## src/rtl/ksa_pkg.sv

```systemverilog
// Shared definitions for the chunked Kogge-Stone adder: FSM states and
// default geometry (16-bit chunks, four chunks).
package ksa_pkg;

  localparam int KSA_N = 16;
  localparam int KSA_K = 4;

  typedef enum logic [1:0] {
    IDLE = 2'd0,
    RUN  = 2'd1,
    DONE = 2'd2
  } state_t;

endpackage : ksa_pkg

```

## src/rtl/ksa.sv

```systemverilog
// Combinational N-bit Kogge-Stone adder with carry-in.
// The carry-in is folded into the bit-0 generate term. A log2(N)-level
// parallel prefix then gives the carry into every bit position.
module ksa #(
  parameter int N = 16
) (
  input  logic [N-1:0] a,
  input  logic [N-1:0] b,
  input  logic         cin,
  output logic [N-1:0] s,
  output logic         cout
);

  localparam int L = $clog2(N);

  logic [N-1:0] hp_s;
  logic [N-1:0] c_s;
  logic [N-1:0] g_s [0:L];
  logic [N-1:0] p_s [0:L];

  // Prefix tree: group generate/propagate per level, then sum and carry out
  always_comb begin
    hp_s   = a ^ b;
    g_s[0] = a & b;
    p_s[0] = hp_s;
    g_s[0][0] = (a[0] & b[0]) | (hp_s[0] & cin);
    for (int lvl = 1; lvl <= L; lvl++) begin
      for (int i = 0; i < N; i++) begin
        if (i >= (1 << (lvl - 1))) begin
          g_s[lvl][i] = g_s[lvl-1][i] | (p_s[lvl-1][i] & g_s[lvl-1][i-(1 << (lvl - 1))]);
          p_s[lvl][i] = p_s[lvl-1][i] & p_s[lvl-1][i-(1 << (lvl - 1))];
        end else begin
          g_s[lvl][i] = g_s[lvl-1][i];
          p_s[lvl][i] = p_s[lvl-1][i];
        end
      end
    end
    c_s[0] = cin;
    for (int i = 1; i < N; i++) begin
      c_s[i] = g_s[L][i-1];
    end
    s    = hp_s ^ c_s;
    cout = g_s[L][N-1];
  end

endmodule : ksa

```

## src/rtl/ksa_chunk_adder.sv

```systemverilog
// W = N*K bit adder that reuses a single N-bit Kogge-Stone instance over K cycles.
// The lowest chunk is added first. The carry register links consecutive chunks.
// The result is held in DONE until the consumer accepts it.
module ksa_chunk_adder
  import ksa_pkg::*;
#(
  parameter int N = KSA_N,
  parameter int K = KSA_K
) (
  input  logic             clk,
  input  logic             reset,
  input  logic             in_valid,
  output logic             in_ready,
  input  logic [N*K-1:0]   in_a,
  input  logic [N*K-1:0]   in_b,
  input  logic             in_cin,
  output logic             out_valid,
  input  logic             out_ready,
  output logic [N*K-1:0]   out_sum,
  output logic             out_cout,
  output logic             out_ovf,
  output logic             busy
);

  localparam int W  = N * K;
  localparam int IW = (K > 1) ? $clog2(K) : 1;

  state_t          state_r, state_s;
  logic [IW-1:0]   idx_r;
  logic            carry_r, carry_s;
  logic [W-1:0]    a_r, b_r, sum_r, sum_s;
  logic            accept_s, last_s;

  logic [N-1:0]    ksa_a_s, ksa_b_s, ksa_sum_s;
  logic            ksa_cin_s, ksa_cout_s;

  logic            in_ready_r, out_valid_r, busy_r, out_cout_r, out_ovf_r;
  logic [W-1:0]    out_sum_r;

  assign in_ready  = in_ready_r;
  assign out_valid = out_valid_r;
  assign busy      = busy_r;
  assign out_sum   = out_sum_r;
  assign out_cout  = out_cout_r;
  assign out_ovf   = out_ovf_r;

  assign accept_s = in_valid && (state_r == IDLE);
  assign last_s   = (idx_r == IW'(K - 1));

  // Feed the current chunk to the adder in RUN; hold its inputs at zero otherwise
  always_comb begin
    if (state_r == RUN) begin
      ksa_a_s   = a_r[idx_r*N +: N];
      ksa_b_s   = b_r[idx_r*N +: N];
      ksa_cin_s = carry_r;
    end else begin
      ksa_a_s   = {N{1'b0}};
      ksa_b_s   = {N{1'b0}};
      ksa_cin_s = 1'b0;
    end
  end

  ksa #(.N(N)) u_ksa (
    .a    (ksa_a_s),
    .b    (ksa_b_s),
    .cin  (ksa_cin_s),
    .s    (ksa_sum_s),
    .cout (ksa_cout_s)
  );

  // Next-state, next partial sum and next carry
  always_comb begin
    state_s = state_r;
    sum_s   = sum_r;
    carry_s = carry_r;
    case (state_r)
      IDLE: begin
        if (accept_s) begin
          state_s = RUN;
          carry_s = in_cin;
        end else begin
          state_s = IDLE;
        end
      end
      RUN: begin
        sum_s[idx_r*N +: N] = ksa_sum_s;
        carry_s             = ksa_cout_s;
        if (last_s) begin
          state_s = DONE;
        end else begin
          state_s = RUN;
        end
      end
      DONE: begin
        if (out_ready) begin
          state_s = IDLE;
        end else begin
          state_s = DONE;
        end
      end
      default: begin
        state_s = IDLE;
      end
    endcase
  end

  // Operand latch, chunk index, carry and partial-sum registers
  always_ff @(posedge clk) begin
    if (!reset) begin
      state_r <= IDLE;
      idx_r   <= {IW{1'b0}};
      carry_r <= 1'b0;
      a_r     <= {W{1'b0}};
      b_r     <= {W{1'b0}};
      sum_r   <= {W{1'b0}};
    end else begin
      state_r <= state_s;
      carry_r <= carry_s;
      if (accept_s) begin
        a_r   <= in_a;
        b_r   <= in_b;
        idx_r <= {IW{1'b0}};
        sum_r <= {W{1'b0}};
      end else if (state_r == RUN) begin
        sum_r <= sum_s;
        idx_r <= last_s ? idx_r : idx_r + {{(IW-1){1'b0}}, 1'b1};
      end else begin
        sum_r <= sum_r;
        idx_r <= idx_r;
      end
    end
  end

  // Registered handshake and result outputs, decoded from the next state
  always_ff @(posedge clk) begin
    if (!reset) begin
      in_ready_r  <= 1'b1;
      busy_r      <= 1'b0;
      out_valid_r <= 1'b0;
      out_sum_r   <= {W{1'b0}};
      out_cout_r  <= 1'b0;
      out_ovf_r   <= 1'b0;
    end else begin
      in_ready_r  <= (state_s == IDLE);
      busy_r      <= (state_s != IDLE);
      out_valid_r <= (state_s == DONE);
      if (state_s == DONE) begin
        out_sum_r  <= sum_s;
        out_cout_r <= carry_s;
        out_ovf_r  <= (a_r[W-1] == b_r[W-1]) && (sum_s[W-1] != a_r[W-1]);
      end else begin
        out_sum_r  <= {W{1'b0}};
        out_cout_r <= 1'b0;
        out_ovf_r  <= 1'b0;
      end
    end
  end

endmodule : ksa_chunk_adder

```

## config.mk

```make
export PLATFORM = asap7
export DESIGN_NAME = ksa_chunk_adder
export DESIGN_NICKNAME = d
export VERILOG_FILES = /design/src/rtl/ksa_pkg.sv /design/src/rtl/ksa.sv /design/src/rtl/ksa_chunk_adder.sv
export SDC_FILE = /design/constraint.sdc
export NUM_CORES = 1
export LEC_CHECK = 0
export BUFFER_PORTS_ARGS = -buffer_cell BUFx2_ASAP7_75t_R
export CAP_MARGIN = 20
export CORE_ASPECT_RATIO = 1.2
export CORE_MARGIN = 2.5
export CORE_UTILIZATION = 62
export CORNER = BC
export DETAILED_ROUTE_END_ITERATION = 10
export GPL_ROUTABILITY_DRIVEN = 0
export PLACE_DENSITY = 0.91
export REMOVE_ABC_BUFFERS = 1
export SLEW_MARGIN = 5
export SYNTH_ARGS = -nofsm -noshare
export SYNTH_HDL_FRONTEND = slang
export SYNTH_HIERARCHICAL = 1
export SYNTH_MINIMUM_KEEP_SIZE = 0
export SYNTH_SLANG_ARGS = --single-unit
```

## constraint.sdc

```tcl
# times in ps, capacitances in fF
create_clock -name clk -period 1050 [get_ports clk]
set_input_delay 157.5 -clock clk [delete_from_list [all_inputs] [get_ports clk]]
set_output_delay 157.5 -clock clk [all_outputs]
set_load 0.5 [all_outputs]
```

Yosys cells after proc, flatten, opt, wreduce, memory -nomap -nowiden
Cells that the tools add are included.
{"block": "classes", "n_addsub": 2, "eq_ne": 6, "shift": 4, "muxes": 11, "bitwise": 140, "reduce_logical": 8}
{"op": "64-bit by 7-bit indexed part select with 16-bit output", "n": 2}
{"op": "1-bit AND", "n": 85}
{"op": "64-bit bitwise mux", "n": 1}
{"op": "64-bit two-way mux", "n": 1}
{"op": "16-bit by 34-bit variable shift with 64-bit output (first input constant)", "n": 1}
{"op": "16-bit by 34-bit indexed part select with 64-bit output", "n": 1}
{"op": "1-bit OR", "n": 50}
{"op": "6-bit negator with 34-bit output", "n": 1}
{"op": "16-bit two-way mux", "n": 2}
{"op": "16-bit bitwise XOR", "n": 2}
{"op": "16-bit AND", "n": 1}
{"op": "2-bit == test (second input constant)", "n": 3}
{"op": "2-bit one-hot mux with 3 select lines", "n": 1}
{"op": "2-bit zero test", "n": 2}
{"op": "2-bit two-way mux", "n": 2}
{"op": "2-bit AND reduction", "n": 2}
{"op": "1-bit two-way mux", "n": 3}
{"op": "2-bit by 1-bit adder with 2-bit output (second input constant)", "n": 1}
{"op": "2-bit by 1-bit == test with 1-bit output (second input constant)", "n": 1}
{"op": "1-bit logical AND", "n": 2}
{"op": "1-bit NOT", "n": 2}
{"op": "1-bit one-hot mux with 2 select lines", "n": 1}
{"op": "2-bit nonzero test", "n": 1}
{"op": "2-bit OR reduction", "n": 1}
{"op": "other kinds (2)", "n": 2}
{"block": "word_totals", "ff_bits": 266, "inputBits": 133, "output_inout_bits": 69, "elab_cells": 183}

Depth between registers and ports, before layout
Gate-level depths: netlist of run 1.
{"block": "depth", "depth_word": 17, "mapped_depth": 19, "ltp_nobuf": 15}

Modules after synthesis
The synthesis of run 1 kept the hierarchy.
{"module": "ksa_chunk_adder", "instances": 1, "cells_each": 1166, "area_per_inst_um2": 158.878, "seq_area_each_um2": 77.274}
{"module": "ksa", "instances": 1, "cells_each": 121, "area_per_inst_um2": 14.055, "seq_area_each_um2": 0.000}

Worst setup path before layout of run 1
OpenSTA, ideal clock, no wires.
{"block": "synth_timing", "path_kind": "register -> register", "startpoint": "reg idx_r[0]", "endpoint": "reg out_sum_r[58] (netlist: out_sum[58])", "setup_ps": 10.1, "arrival_ps": 386.7, "required_ps": 1039.9, "path_slack_ps": 653.2, "stages_incl_launch_ff": 19, "n_path_buf": 4, "period_less_slack_ps": 396.8, "path_cell_list": "DFFHQNx1 BUFx3 BUFx2 BUFx2 NAND2x1 OA211x2 OA21x2 FAx1 INVx1 FAx1 INVx1 MAJx2 OA211x2 OA211x2 BUFx6f AND3x1 OR3x1 OR2x2 OA211x2"}
{"block": "synth_via", "word_cells_on_any_way": 141, "cone_classes": "add/sub: 1; eq/ne: 2; shift: 4; mux: 6; bitwise: 127; reduce/logical: 1"}
{"element": "start, declared", "line": "ksa_chunk_adder.sv:29", "rtl": "logic [IW-1:0] idx_r;"}
{"element": "start signal, assigned", "line": "ksa_chunk_adder.sv:111", "rtl": "idx_r <= {IW{1'b0}};"}
{"element": "start signal, assigned", "line": "ksa_chunk_adder.sv:122", "rtl": "idx_r <= {IW{1'b0}};"}
{"element": "start signal, assigned", "line": "ksa_chunk_adder.sv:126", "rtl": "idx_r <= last_s ? idx_r : idx_r + {{(IW-1){1'b0}}, 1'b1};"}
{"element": "64-bit by 7-bit indexed part select with 16-bit output *", "line": "ksa_chunk_adder.sv:54", "rtl": "ksa_b_s = b_r[idx_r*N +: N];"}
{"element": "16-bit two-way mux *", "line": "ksa_chunk_adder.sv:52", "rtl": "if (state_r == RUN) begin"}
{"element": "via ksa_b_s[0]", "line": "ksa_chunk_adder.sv:34", "rtl": "logic [N-1:0] ksa_a_s, ksa_b_s, ksa_sum_s;"}
{"element": "16-bit bitwise XOR", "line": "ksa.sv:23", "rtl": "hp_s = a ^ b;"}
{"element": "1-bit AND", "line": "ksa.sv:26", "rtl": "g_s[0][0] = (a[0] & b[0]) | (hp_s[0] & cin);"}
{"element": "1-bit OR *", "line": "ksa.sv:26"}
{"element": "1-bit AND *", "line": "ksa.sv:30", "rtl": "g_s[lvl][i] = g_s[lvl-1][i] | (p_s[lvl-1][i] & g_s[lvl-1][i-(1 << (lvl - 1))]);"}
{"element": "1-bit OR *", "line": "ksa.sv:30"}
{"element": "1-bit AND *", "line": "ksa.sv:30"}
{"element": "1-bit OR *", "line": "ksa.sv:30"}
{"element": "16-bit bitwise XOR *", "line": "ksa.sv:42", "rtl": "s = hp_s ^ c_s;"}
{"element": "via ksa_sum_s[10]", "line": "ksa_chunk_adder.sv:34"}
{"element": "16-bit by 34-bit indexed part select with 64-bit output *", "line": "ksa_chunk_adder.sv:86", "rtl": "sum_s[idx_r*N +: N] = ksa_sum_s;"}
{"element": "64-bit bitwise mux *", "line": "ksa_chunk_adder.sv:86"}
{"element": "64-bit two-way mux *", "line": "ksa_chunk_adder.sv:76", "rtl": "case (state_r)"}
{"element": "end signal, assigned", "line": "ksa_chunk_adder.sv:140", "rtl": "out_sum_r <= {W{1'b0}};"}
{"element": "end signal, assigned", "line": "ksa_chunk_adder.sv:148", "rtl": "out_sum_r <= sum_s;"}
{"element": "end signal, assigned", "line": "ksa_chunk_adder.sv:152", "rtl": "out_sum_r <= {W{1'b0}};"}
{"element": "end, declared", "line": "ksa_chunk_adder.sv:38", "rtl": "logic [W-1:0] out_sum_r;"}
Mark *: on every way through the listed nets, which the timed path passes. The rest lies on a longest branch.
A chain may end at the register's enable or synchronous reset.

Final worst setup path of run 1
{"block": "layout_timing", "startpoint": "reg idx_r[1]", "endpoint": "reg out_sum_r[58] (netlist: out_sum[58])"}
The elaborated chain is that of the path after synthesis.

==> flow_summary.ini, run 1 <==
[run_status]
status = finished, violations left
violations = slew limit

[timing]
final.min_clock_period_ps = 547.6
max_slew.worst_pin.slew_ps = 343.1
slew_viol_final = 44
slew_headroom = -0.07222
clock.fmax_mhz = 1826
finalSetupTns_ps = 0
rsz0062_at_grt = false
period_share = 0.5215
skew_ps = 6.119
setup_viol = 0
hold_viol = 0

[global_route]
grt_pass1_wl_mm = 5.226
grt_pass1_vias = 10630
grt_usage = 0.08283
overflow = 0
grt_max_degree = 136

[route]
viasPerCell = 7.309
vias = 11510
drt-total-wl_mm = 3.384
ant_nets = 0
initialDrtViolationCount = 470
avgRoutedWirePerCell_um = 2.149
first_pass_iters = 4
drc = 0

[critical_path]
worstPathArrival_ps = 617
r2r_setup_slack_ps = 502
cp-start-kind = flop
path_class = reg2reg
worstPathRequired_ps = 1119
r2r_cells = 14
path_max_fanout = 36
endpoint_kind = flop
r2r-end = out_sum[58]$_SDFF_PN0_
r2r_start = idx_r[1]$_SDFFE_PP0P_

[logic_synthesis]
synth_top_area_frac = 0.4468
synth.most_common_cell = OA211x2
synth_compound_gate_area_share = 0.2625
ys_warn_count = 33
syn_area_per_cell_um2 = 0.1344
synthTopCellsByCount = OA211x2 (326), DFFHQNx1 (265), NAND2x1 (248), INVx1 (165), BUFx2 (76)
ys_seq_area_frac = 0.4468
synth_ff_type = DFFHQNx1
async_reset_ff_frac = 0
ys_types = 34
synth_xor_area_frac = 0.02327
ys_seq_elements = 265
synth.largest_area_cell = DFFHQNx1
netlist_area_um2 = 172.9
synth_area_leaders = DFFHQNx1 (45%), OA211x2 (22%), NAND2x1 (13%)
synth_comb_area_leader = compound AO/OA/AOI/OAI gates
synthSimpleGateAreaFrac = 0.1617
syn_inst = 1287
synth_adder_area_share = 0.01374

[place]
io_buffers = 201
dp.cells = 1524
dpl.hpwl_mm = 2.392
postPlaceCellArea_um2 = 183.7

[cells_and_area]
finish.utilization = 0.6975
num_antenna_cells = 0
syn_to_final_growth_pct = 10.71
nFillCells = 1394
design_area_um2 = 191.5
fin_cells = 1575
layout-drive-gt1-share = 0.4906
finalNetCount = 1556

[clock_network]
worstSkewPairLatency_ps = 75
clock-sinks = 265
clock-root-buffer = BUFx4
cts_max_path_buffers = 3
cts_tree = built
cts_max_level = 1
cts.hold.buffers_added = 0
post-cts-setup-buffers = 0
clk_pin_slew_worst_paths_ps = 13
cts_resized = 0
cts_buffers = 29

[pwr]
powerDensity_nw_per_um2 = 4506
p_leak_nw = 126.2
design_power_total_mw = 0.8627
vdd_drop_max_uv = 1694

[floorplanning]
rows = 67
dieWidth_um = 20.25
die_area_um2 = 471.6
ioPinCount = 202
core_area_um2 = 274.5
initial_core_util = 0.6300
die_h_um = 23.29

[worst_hold_path]
hold_depth = 2
hp-start = sum_r[52]$_SDFFE_PP0P_
hp-class = reg2reg
min_to = out_sum[52]$_SDFF_PN0_

[job]
cap_violations = 0
## placed cells by master, fill, tap and decap left out, types with 4 or more instances in the layout
master / instances
OA211x2: 326
DFFHQNx1: 264
NAND2x1: 248
BUFx2: 209
INVx1: 165
OA21x2: 36
BUFx8: 26
OR2x2: 20
AND2x2: 19
XOR2x2: 15
MAJx2: 15
AND3x1: 9
XNOR2x2: 9
AOI21x1: 8
AO21x1: 7
BUFx4f: 7
OR3x1: 6
BUFx3: 6
OR4x1: 5
NOR2x1: 4
AO221x1: 4
BUFx12: 4
## critical path: stages (launching register included)
cell      delay [ps]
DFFHQNx1         102
INVx1            102
OA211x2           65
OA21x2            20
FAx1              17
INVx1             16
FAx1              25
INVx1             11
MAJx2             23
OA211x2           23
OA211x2           31
AND3x1            17
OR3x1             31
OR2x2             21
OA211x2           28
## registers in the layout, summed over array words and instances (netlist names)
register,flops
a_r,64
b_r,64
busy,1
carry_r,1
idx_r,2
in_ready,1
out_cout,1
out_ovf,1
out_sum,64
state_r,2
sum_r,64
## routing by layer
layer | wire (µm) | part of all wire | GRT usage
M7 | 0 | 0 | 0
M4 | 402 | 0.12 | 0.03650
M5 | 292 | 0.086 | 0.04406
M6 | 0 | 0 | 0
M3 | 1494 | 0.44 | 0.1541
M2 | 1196 | 0.35 | 0.1730
## how the worst max path moves through the flow
stage	startpoint	endpoint	slack, ps
after floorplan	idx_r[0]$_SDFFE_PP0P_	out_sum[58]$_SDFF_PN0_	404
after global placement	idx_r[1]$_SDFFE_PP0P_	out_sum[60]$_SDFF_PN0_	507
after detailed placement	idx_r[1]$_SDFFE_PP0P_	out_sum[58]$_SDFF_PN0_	502
after CTS	idx_r[1]$_SDFFE_PP0P_	out_sum[58]$_SDFF_PN0_	504
after global routing	idx_r[1]$_SDFFE_PP0P_	out_sum[58]$_SDFF_PN0_	480
final	idx_r[1]$_SDFFE_PP0P_	out_sum[58]$_SDFF_PN0_	502
## final cells by class
type	count	area (µm²)	area share
Multi-Input combinational cell	751	79.85	0.4171
Sequential cell	265	77.30	0.4038
Timing Repair Buffer	208	15.32	0.08004
Clock inverter	2	0.1458	0.0007616
Clock buffer	49	7.625	0.03983
Tap cell	134	3.907	0.02041
Inverter	166	7.290	0.03808
## power breakdown
group / total [mW] / switching, mW / internal [mW] / leakage, nW
Sequential: 0.421 / 0.0165 / 0.404 / 43.2
Combinational: 0.126 / 0.0573 / 0.0684 / 76.4
Clock: 0.316 / 0.133 / 0.183 / 6.61
Total: 0.863 / 0.206 / 0.656 / 126
## logic make-up after synthesis
| group | Yosys count |
|---|---|
| XOR/XNOR | 25 |
| AND/OR/NAND/NOR | 317 |
| adder cells (fa/ha/maj) | 17 |
| buffers and inverters | 271 |
| flip-flops | 265 |
| AO/OA/AOI/OAI | 392 |
## metrics by stage
stage	hold slack [ps]	setup WS (ps)
CTS	49.53	504.1
global route	50.78	480.0
detailed placement	51.15	501.5
finish	49.44	502.4
global placement	51.05	507.2
floorplan	50.31	403.5
No activity file was read; power rests on OpenSTA's default activity.
==> run 2, diff against run 1 <==
--- a/config.mk
+++ b/config.mk
@@ -5,15 +5,16 @@
 export SDC_FILE = /design/constraint.sdc
 export NUM_CORES = 1
 export LEC_CHECK = 0
+export ABC_AREA = 1
 export BUFFER_PORTS_ARGS = -buffer_cell BUFx2_ASAP7_75t_R
 export CAP_MARGIN = 20
 export CORE_ASPECT_RATIO = 1.2
 export CORE_MARGIN = 2.5
-export CORE_UTILIZATION = 62
+export CORE_UTILIZATION = 53
 export CORNER = BC
 export DETAILED_ROUTE_END_ITERATION = 10
 export GPL_ROUTABILITY_DRIVEN = 0
-export PLACE_DENSITY = 0.91
+export PLACE_DENSITY = 0.83
 export REMOVE_ABC_BUFFERS = 1
 export SLEW_MARGIN = 5
 export SYNTH_ARGS = -nofsm -noshare
==> constraint.sdc (replaced) <==
# times in ps, capacitances in fF
create_clock -name clk -period 465 [get_ports clk]
set_input_delay 69.75 -clock clk [delete_from_list [all_inputs] [get_ports clk]]
set_output_delay 69.75 -clock clk [all_outputs]
set_load 0.5 [all_outputs]
==> run 2 against run 1 <==
  * The run now ends clean
  * Clock skew is essentially flat
  * Critical path depth grew 2
  * Maximum frequency grew 39%
  * Synthesized cell count grew 12%
  * Flip-flop and latch count is the same
  * Core utilization shrank 8.6 points
  * Count of clock-buffer cells in the layout is the same
  * Via count grew 5.2%
  * Die area grew 18%
  * Register-to-register slack lost 430 ps
  * Power grew 130%
  * Largest power group unchanged
==> flow_summary.ini, run 2 <==
[logic_synthesis]
synth_ff_type = DFFHQNx1
synthTopCellsByCount = INVx1 (283), OA21x2 (276), DFFHQNx1 (265), NOR2x1 (197), AOI22x1 (109)
syn_inst = 1438
ys_seq_elements = 265
synth_xor_area_frac = 0.03074
synth.largest_area_cell = DFFHQNx1
synth_compound_gate_area_share = 0.3022
synth_adder_area_share = 0.002224
ys_types = 26
async_reset_ff_frac = 0
syn_area_per_cell_um2 = 0.1276
synth_area_leaders = DFFHQNx1 (42%), OA21x2 (15%), NOR2x1 (9.4%)
synth.most_common_cell = INVx1
synth_top_area_frac = 0.4210
ys_warn_count = 33
synthSimpleGateAreaFrac = 0.1385
netlist_area_um2 = 183.5
synth_comb_area_leader = compound AO/OA/AOI/OAI gates
ys_seq_area_frac = 0.4210

[place]
dp.cells = 1719
io_buffers = 201
post-place-ws_ps = 74.59
dpl.hpwl_mm = 2.953

[cells_and_area]
finish.utilization = 0.6115
fin_cells = 1771
nFillCells = 1732
num_antenna_cells = 0
syn_to_final_growth_pct = 12.50
multi_input_area_um2 = 87.23
layout-drive-gt1-share = 0.3777
finalNetCount = 1737
regArea_um2 = 77.27
mostFrequentLayoutCell = INVx1
mostFrequentLayoutCells = INVx1 (281), OA21x2 (276), DFFHQNx1 (265), BUFx2 (205), NOR2x1 (194)

[route]
first_pass_iters = 4
viasPerCell = 6.838
drc = 0
avgRoutedWirePerCell_um = 2.200
ant_nets = 0
drt-total-wl_mm = 3.897
initialDrtViolationCount = 290
vias = 12110

[clock_network]
clock-root-buffer = BUFx4
worstSkewPairLatency_ps = 76
post-cts-setup-buffers = 0
cts.hold.buffers_added = 0
cts_resized = 0
clock-sinks = 265
cts_max_level = 1
clk_pin_slew_worst_paths_ps = 14
cts_max_path_buffers = 3
cts_buffers = 29
cts_tree = built

[timing]
final.min_clock_period_ps = 393.5
clock.fmax_mhz = 2541
rsz0062_at_grt = false
slew_viol_final = 0
hold_viol = 0
slew_headroom = 0.2214
period_share = 0.8462
skew_ps = 6.135
max_slew.worst_pin.slew_ps = 249.2
setup_ws_ps = 71.52
setup_viol = 0

[floorplanning]
rows = 74
initial_core_util = 0.5435
dieWidth_um = 21.99
ioPinCount = 202
die_area_um2 = 558.2
die_h_um = 25.39
core_area_um2 = 337.7

[global_route]
gr-max-usage-layer = M2
grt_pass1_wl_mm = 5.983
m3_usage = 0.1611
overflow = 0
grtUsagem2 = 0.1653
grt_usage = 0.08215
grt_pass1_vias = 11440
grt_max_degree = 128
gr-usage-m4 = 0.03670

[critical_path]
critPathBufInv = 4
path_class = reg2reg
worstPathArrival_ps = 451
critPathMaxStageDelay_ps = 53
cp-start-kind = flop
path_delay_family = simple AND/OR/NAND/NOR gates
critPathSlowestCell = DFFHQNx1
endpoint_kind = flop
path_max_fanout = 20
crit_path_cell_trace = INVx1 -> NOR2x2 -> BUFx3 -> AOI22x1 -> AOI21x1 -> XOR2x2 -> NAND2x2 -> OAI21x1 -> INVx3 -> AOI21x1 -> OAI21x1 -> NAND2x2 -> INVx1 -> NOR2x1 -> NOR2x1 -> NOR2x1
worstPathRequired_ps = 523
crit_top_cell = NOR2x1

[pwr]
powerDensity_nw_per_um2 = 9509
design_power_total_mw = 1.964
vdd_drop_max_uv = 2773
p_leak_nw = 129.3

[run_status]
status = complete, no violations

[worst_hold_path]
hp-class = in2reg

[job]
cap_violations = 0
## run 2: cell types whose count changed in the layout (fill, tap and decap cells not counted), sizes merged, moves of 22 or more
cell	previous run	this run
OR2	22	0
INV	168	288
OAI21	3	25
OA21	36	276
AOI22	0	109
AO21	9	33
NOR2	4	201
OA211	326	0
NAND2	248	56
AOI21	8	48
## run 2: worst register-to-register path, stage by stage (launching register included)
cell and delay [ps]:
DFFHQNx1 53, INVx1 22, NOR2x2 26, BUFx3 41
AOI22x1 37, AOI21x1 19, XOR2x2 40, NAND2x2 14
OAI21x1 23, INVx3 13, AOI21x1 11, OAI21x1 11
NAND2x2 13, INVx1 14, NOR2x1 15, NOR2x1 17
NOR2x1 10
## run 2: where the power goes
group | switching (mW) | internal (mW) | leakage, nW
clock | 0.310 | 0.435 | 7.02
combinational | 0.161 | 0.139 | 79.1
sequential | 0.0117 | 0.908 | 43.2
total | 0.482 | 1.48 | 129
## run 2: kinds of logic (layout without fill, tap and decap cells)
| group | after synthesis | in the layout |
|---|---|---|
| AO/OA/AOI/OAI | 491 | 491 |
| XOR/XNOR | 35 | 35 |
| adder cells (fa/ha/maj) | 2 | 2 |
| buffers and inverters | 373 | 558 |
| flip-flops | 265 | 265 |
| AND/OR/NAND/NOR | 272 | 272 |
## run 2: final cells by class
type	instances	share of cell area
clock buffers	49	0.03834
clock inverters	3	0.002259
inverters	286	0.06115
well taps	148	0.02090
repair buffers	220	0.08070
flip-flops and latches	265	0.3742
multi-input cells	800	0.4224
## run 2: metal layers
metal / wire, µm / part of all wire
M7: 0 / 0
M6: 0 / 0
M5: 299 / 0.077
M4: 449 / 0.12
M3: 1795 / 0.46
M2: 1353 / 0.35
## run 2: through the flow
step / hold slack [ps] / instance area [µm²] / setup TNS (ps)
2_1_floorplan: 43.50 / 176.8 / -46963
3_3_place_gp: 44.16 / 198.1 / 0
3_5_place_dp: 44.47 / 198.1 / 0
4_1_cts: 3.743 / 206.5 / 0
5_1_grt: 1.709 / 206.5 / 0
6_report: 8.044 / 206.5 / 0
## run 2: path summary, 6_finish.rpt
kind	startpoint	to	slack [ps]	cells after the start
setup / recovery	idx_r[1]$_SDFFE_PP0P_	out_sum[63]$_SDFF_PN0_	72	16
hold / removal	in_b[58]	b_r[58]$_SDFFE_PN0P_	8	2
setup reg to reg	idx_r[1]$_SDFFE_PP0P_	out_sum[63]$_SDFF_PN0_	72	16
hold reg to reg	sum_r[60]$_SDFFE_PP0P_	out_sum[60]$_SDFF_PN0_	42	3
==> run 3, diff against run 2 <==
--- a/config.mk
+++ b/config.mk
@@ -5,16 +5,16 @@
 export SDC_FILE = /design/constraint.sdc
 export NUM_CORES = 1
 export LEC_CHECK = 0
-export ABC_AREA = 1
+export ABC_AREA = 0
 export BUFFER_PORTS_ARGS = -buffer_cell BUFx2_ASAP7_75t_R
 export CAP_MARGIN = 20
 export CORE_ASPECT_RATIO = 1.2
 export CORE_MARGIN = 2.5
-export CORE_UTILIZATION = 53
+export CORE_UTILIZATION = 52
 export CORNER = BC
 export DETAILED_ROUTE_END_ITERATION = 10
 export GPL_ROUTABILITY_DRIVEN = 0
-export PLACE_DENSITY = 0.83
+export PLACE_DENSITY = 0.82
 export REMOVE_ABC_BUFFERS = 1
 export SLEW_MARGIN = 5
 export SYNTH_ARGS = -nofsm -noshare
==> constraint.sdc (replaced) <==
# times in ps, capacitances in fF
create_clock -name clk -period 330 [get_ports clk]
set_input_delay 49.5 -clock clk [delete_from_list [all_inputs] [get_ports clk]]
set_output_delay 49.5 -clock clk [all_outputs]
set_load 0.5 [all_outputs]
==> run 3 against run 2 <==
  * The run now ends with setup timing unresolved
  * Setup slack worse by 96 ps
  * Die area shrank 3.1%
  * Design area up 4.3%
  * Core utilization is 4.8 points higher
  * Critical path depth fell by 1
  * Sequential power rose by 45%
  * Critical path type unchanged
  * Largest cell class unchanged
  * Largest power group unchanged
==> flow_summary.ini, run 3 (synthesis gave the netlist of run 1 again) <==
[pwr]
p_sw_mw = 0.6881
powerDensity_nw_per_um2 = 13020
p_sw_frac = 0.2454
p_comb_frac = 0.180
pwr-share-seq = 0.475
p_leak_nw = 149.8
internal_power_mw = 2.115
clockPowerShare = 0.345
design_power_total_mw = 2.804
vdd_drop_max_uv = 6242

[place]
dp.cells = 1635
io_buffers = 201
dpl.hpwl_mm = 2.676
postPlaceCellArea_um2 = 193.6
post-place-ws_ps = -29.99

[critical_path]
cp-start-kind = flop
worstPathArrival_ps = 425
endpoint_kind = flop
path_max_fanout = 8
worstPathRequired_ps = 401
path_class = reg2reg

[job]
cap_violations = 0

[timing]
period_share = 1.074
final.min_clock_period_ps = 354.3
hold_viol = 0
hold_ws_ps = 4.973
max_slew.worst_pin.slew_ps = 147.7
clock.fmax_mhz = 2822
slew_headroom = 0.5383
slew_viol_final = 0
setup_viol = 59
rsz0062_at_grt = true
setup_ws_ps = -24.32
skew_ps = 6.645
finalSetupTns_ps = -715.6

[route]
wl_m2_mm = 1.417
initialDrtViolationCount = 518
first_pass_iters = 4
wl_m3_mm = 1.917
drc = 0
avgRoutedWirePerCell_um = 2.122
viasPerCell = 6.916
vias = 12800
dr_wl_m4_um = 376
drt-total-wl_mm = 3.928
ant_nets = 0

[cells_and_area]
multi_input_area_um2 = 80.32
layout-drive-gt1-share = 0.5701
syn_to_final_growth_pct = 24.55
regArea_um2 = 77.30
num_antenna_cells = 0
finish.utilization = 0.6592
finalNetCount = 1820
fin_cells = 1851
mostFrequentLayoutCell = BUFx2
mostFrequentLayoutCells = BUFx2 (357), OA211x2 (326), DFFHQNx1 (264), NAND2x1 (247), INVx1 (165)
nFillCells = 1550
design_area_um2 = 215.4

[floorplanning]
dieWidth_um = 21.65
ioPinCount = 202
rows = 73
die_h_um = 24.98
die_area_um2 = 540.7
core_area_um2 = 326.8
initial_core_util = 0.5292

[clock_network]
clock-root-buffer = BUFx4
cts_buffers = 28
cts_max_path_buffers = 3
clk_pin_slew_worst_paths_ps = 13
cts_tree = built
cts_max_level = 1
clock-sinks = 265
worstSkewPairLatency_ps = 76

[global_route]
overflow = 0
grt_max_degree = 90
grt_pass1_wl_mm = 6.010
grt_usage = 0.08393
grt_pass1_vias = 11920

[run_status]
violations = setup timing
status = finished, violations left

[worst_hold_path]
hp-class = in2reg
-- run 3: changes by cell type in the layout (fill, tap and decap cells not counted), sizes merged, moves of 122 or more --
cell | previous run | this run
BUF | 269 | 523
INV | 288 | 166
NAND2 | 56 | 248
NOR2 | 201 | 4
OA21 | 276 | 36
OA211 | 0 | 326
-- run 3: what timing repair did --
action / 4_1_cts / 5_1_grt
endpoints found under the hold margin: 129 / 9
gates resized for setup: 35 / 10
hold buffers: 135 / 9
pin swaps: 36 / 19
setup endpoints to repair: 57 / 81
cloned: 5 / 0
setup buffers: 13 / 4
-- run 3: metal layers --
metal / global-route usage / up-vias / share of wire
M1: - / 5179 / -
M2: 0.1753 / 6793 / 0.36
M3: 0.1747 / 659 / 0.49
M4: 0.02764 / 170 / 0.096
M5: 0.02988 / 0 / 0.055
M6: 0 / 0 / 0
M7: 0 / - / 0
-- run 3: critical path, cell delays in order (launching register included) --
cell      delay, ps
DFFHQNx3         51
BUFx6f           17
BUFx12f          14
BUFx12f          18
NAND2x1           6
OA211x2          25
OA21x2           21
XOR2x2           28
AND2x4           15
AND2x4           14
AO21x1           15
AO221x1          20
XNOR2x2          28
OR4x1            26
OA211x2          25
OA21x2           17
-- run 3: cell type report --
class / instances / share of cell area
clock buffer: 50 / 0.03405
inverter: 166 / 0.03385
multi-input combinational: 751 / 0.3729
sequential: 265 / 0.3589
tap: 146 / 0.01977
timing repair buffer: 473 / 0.1805
-- run 3: worst paths after layout --
path | start | endpoint | slack, ps | cells after the start
setup / recovery | idx_r[0]$_SDFFE_PP0P_ | out_ovf$_SDFF_PN0_ | -24 | 15
hold / removal | in_b[8] | b_r[8]$_SDFFE_PN0P_ | 5 | 3
setup reg to reg | idx_r[0]$_SDFFE_PP0P_ | out_ovf$_SDFF_PN0_ | -24 | 15
hold reg to reg | sum_r[60]$_SDFFE_PP0P_ | out_sum[60]$_SDFF_PN0_ | 49 | 2
-- run 3: power by group through the flow --
stage	clock network [mW]	registers, mW	logic, mW
finish	0.967	1.33	0.505
global route	1.01	1.33	0.526
CTS	0.974	1.33	0.491
detailed placement	0	1.37	0.434
global placement	0	1.37	0.429
floorplan	0	1.38	0.371
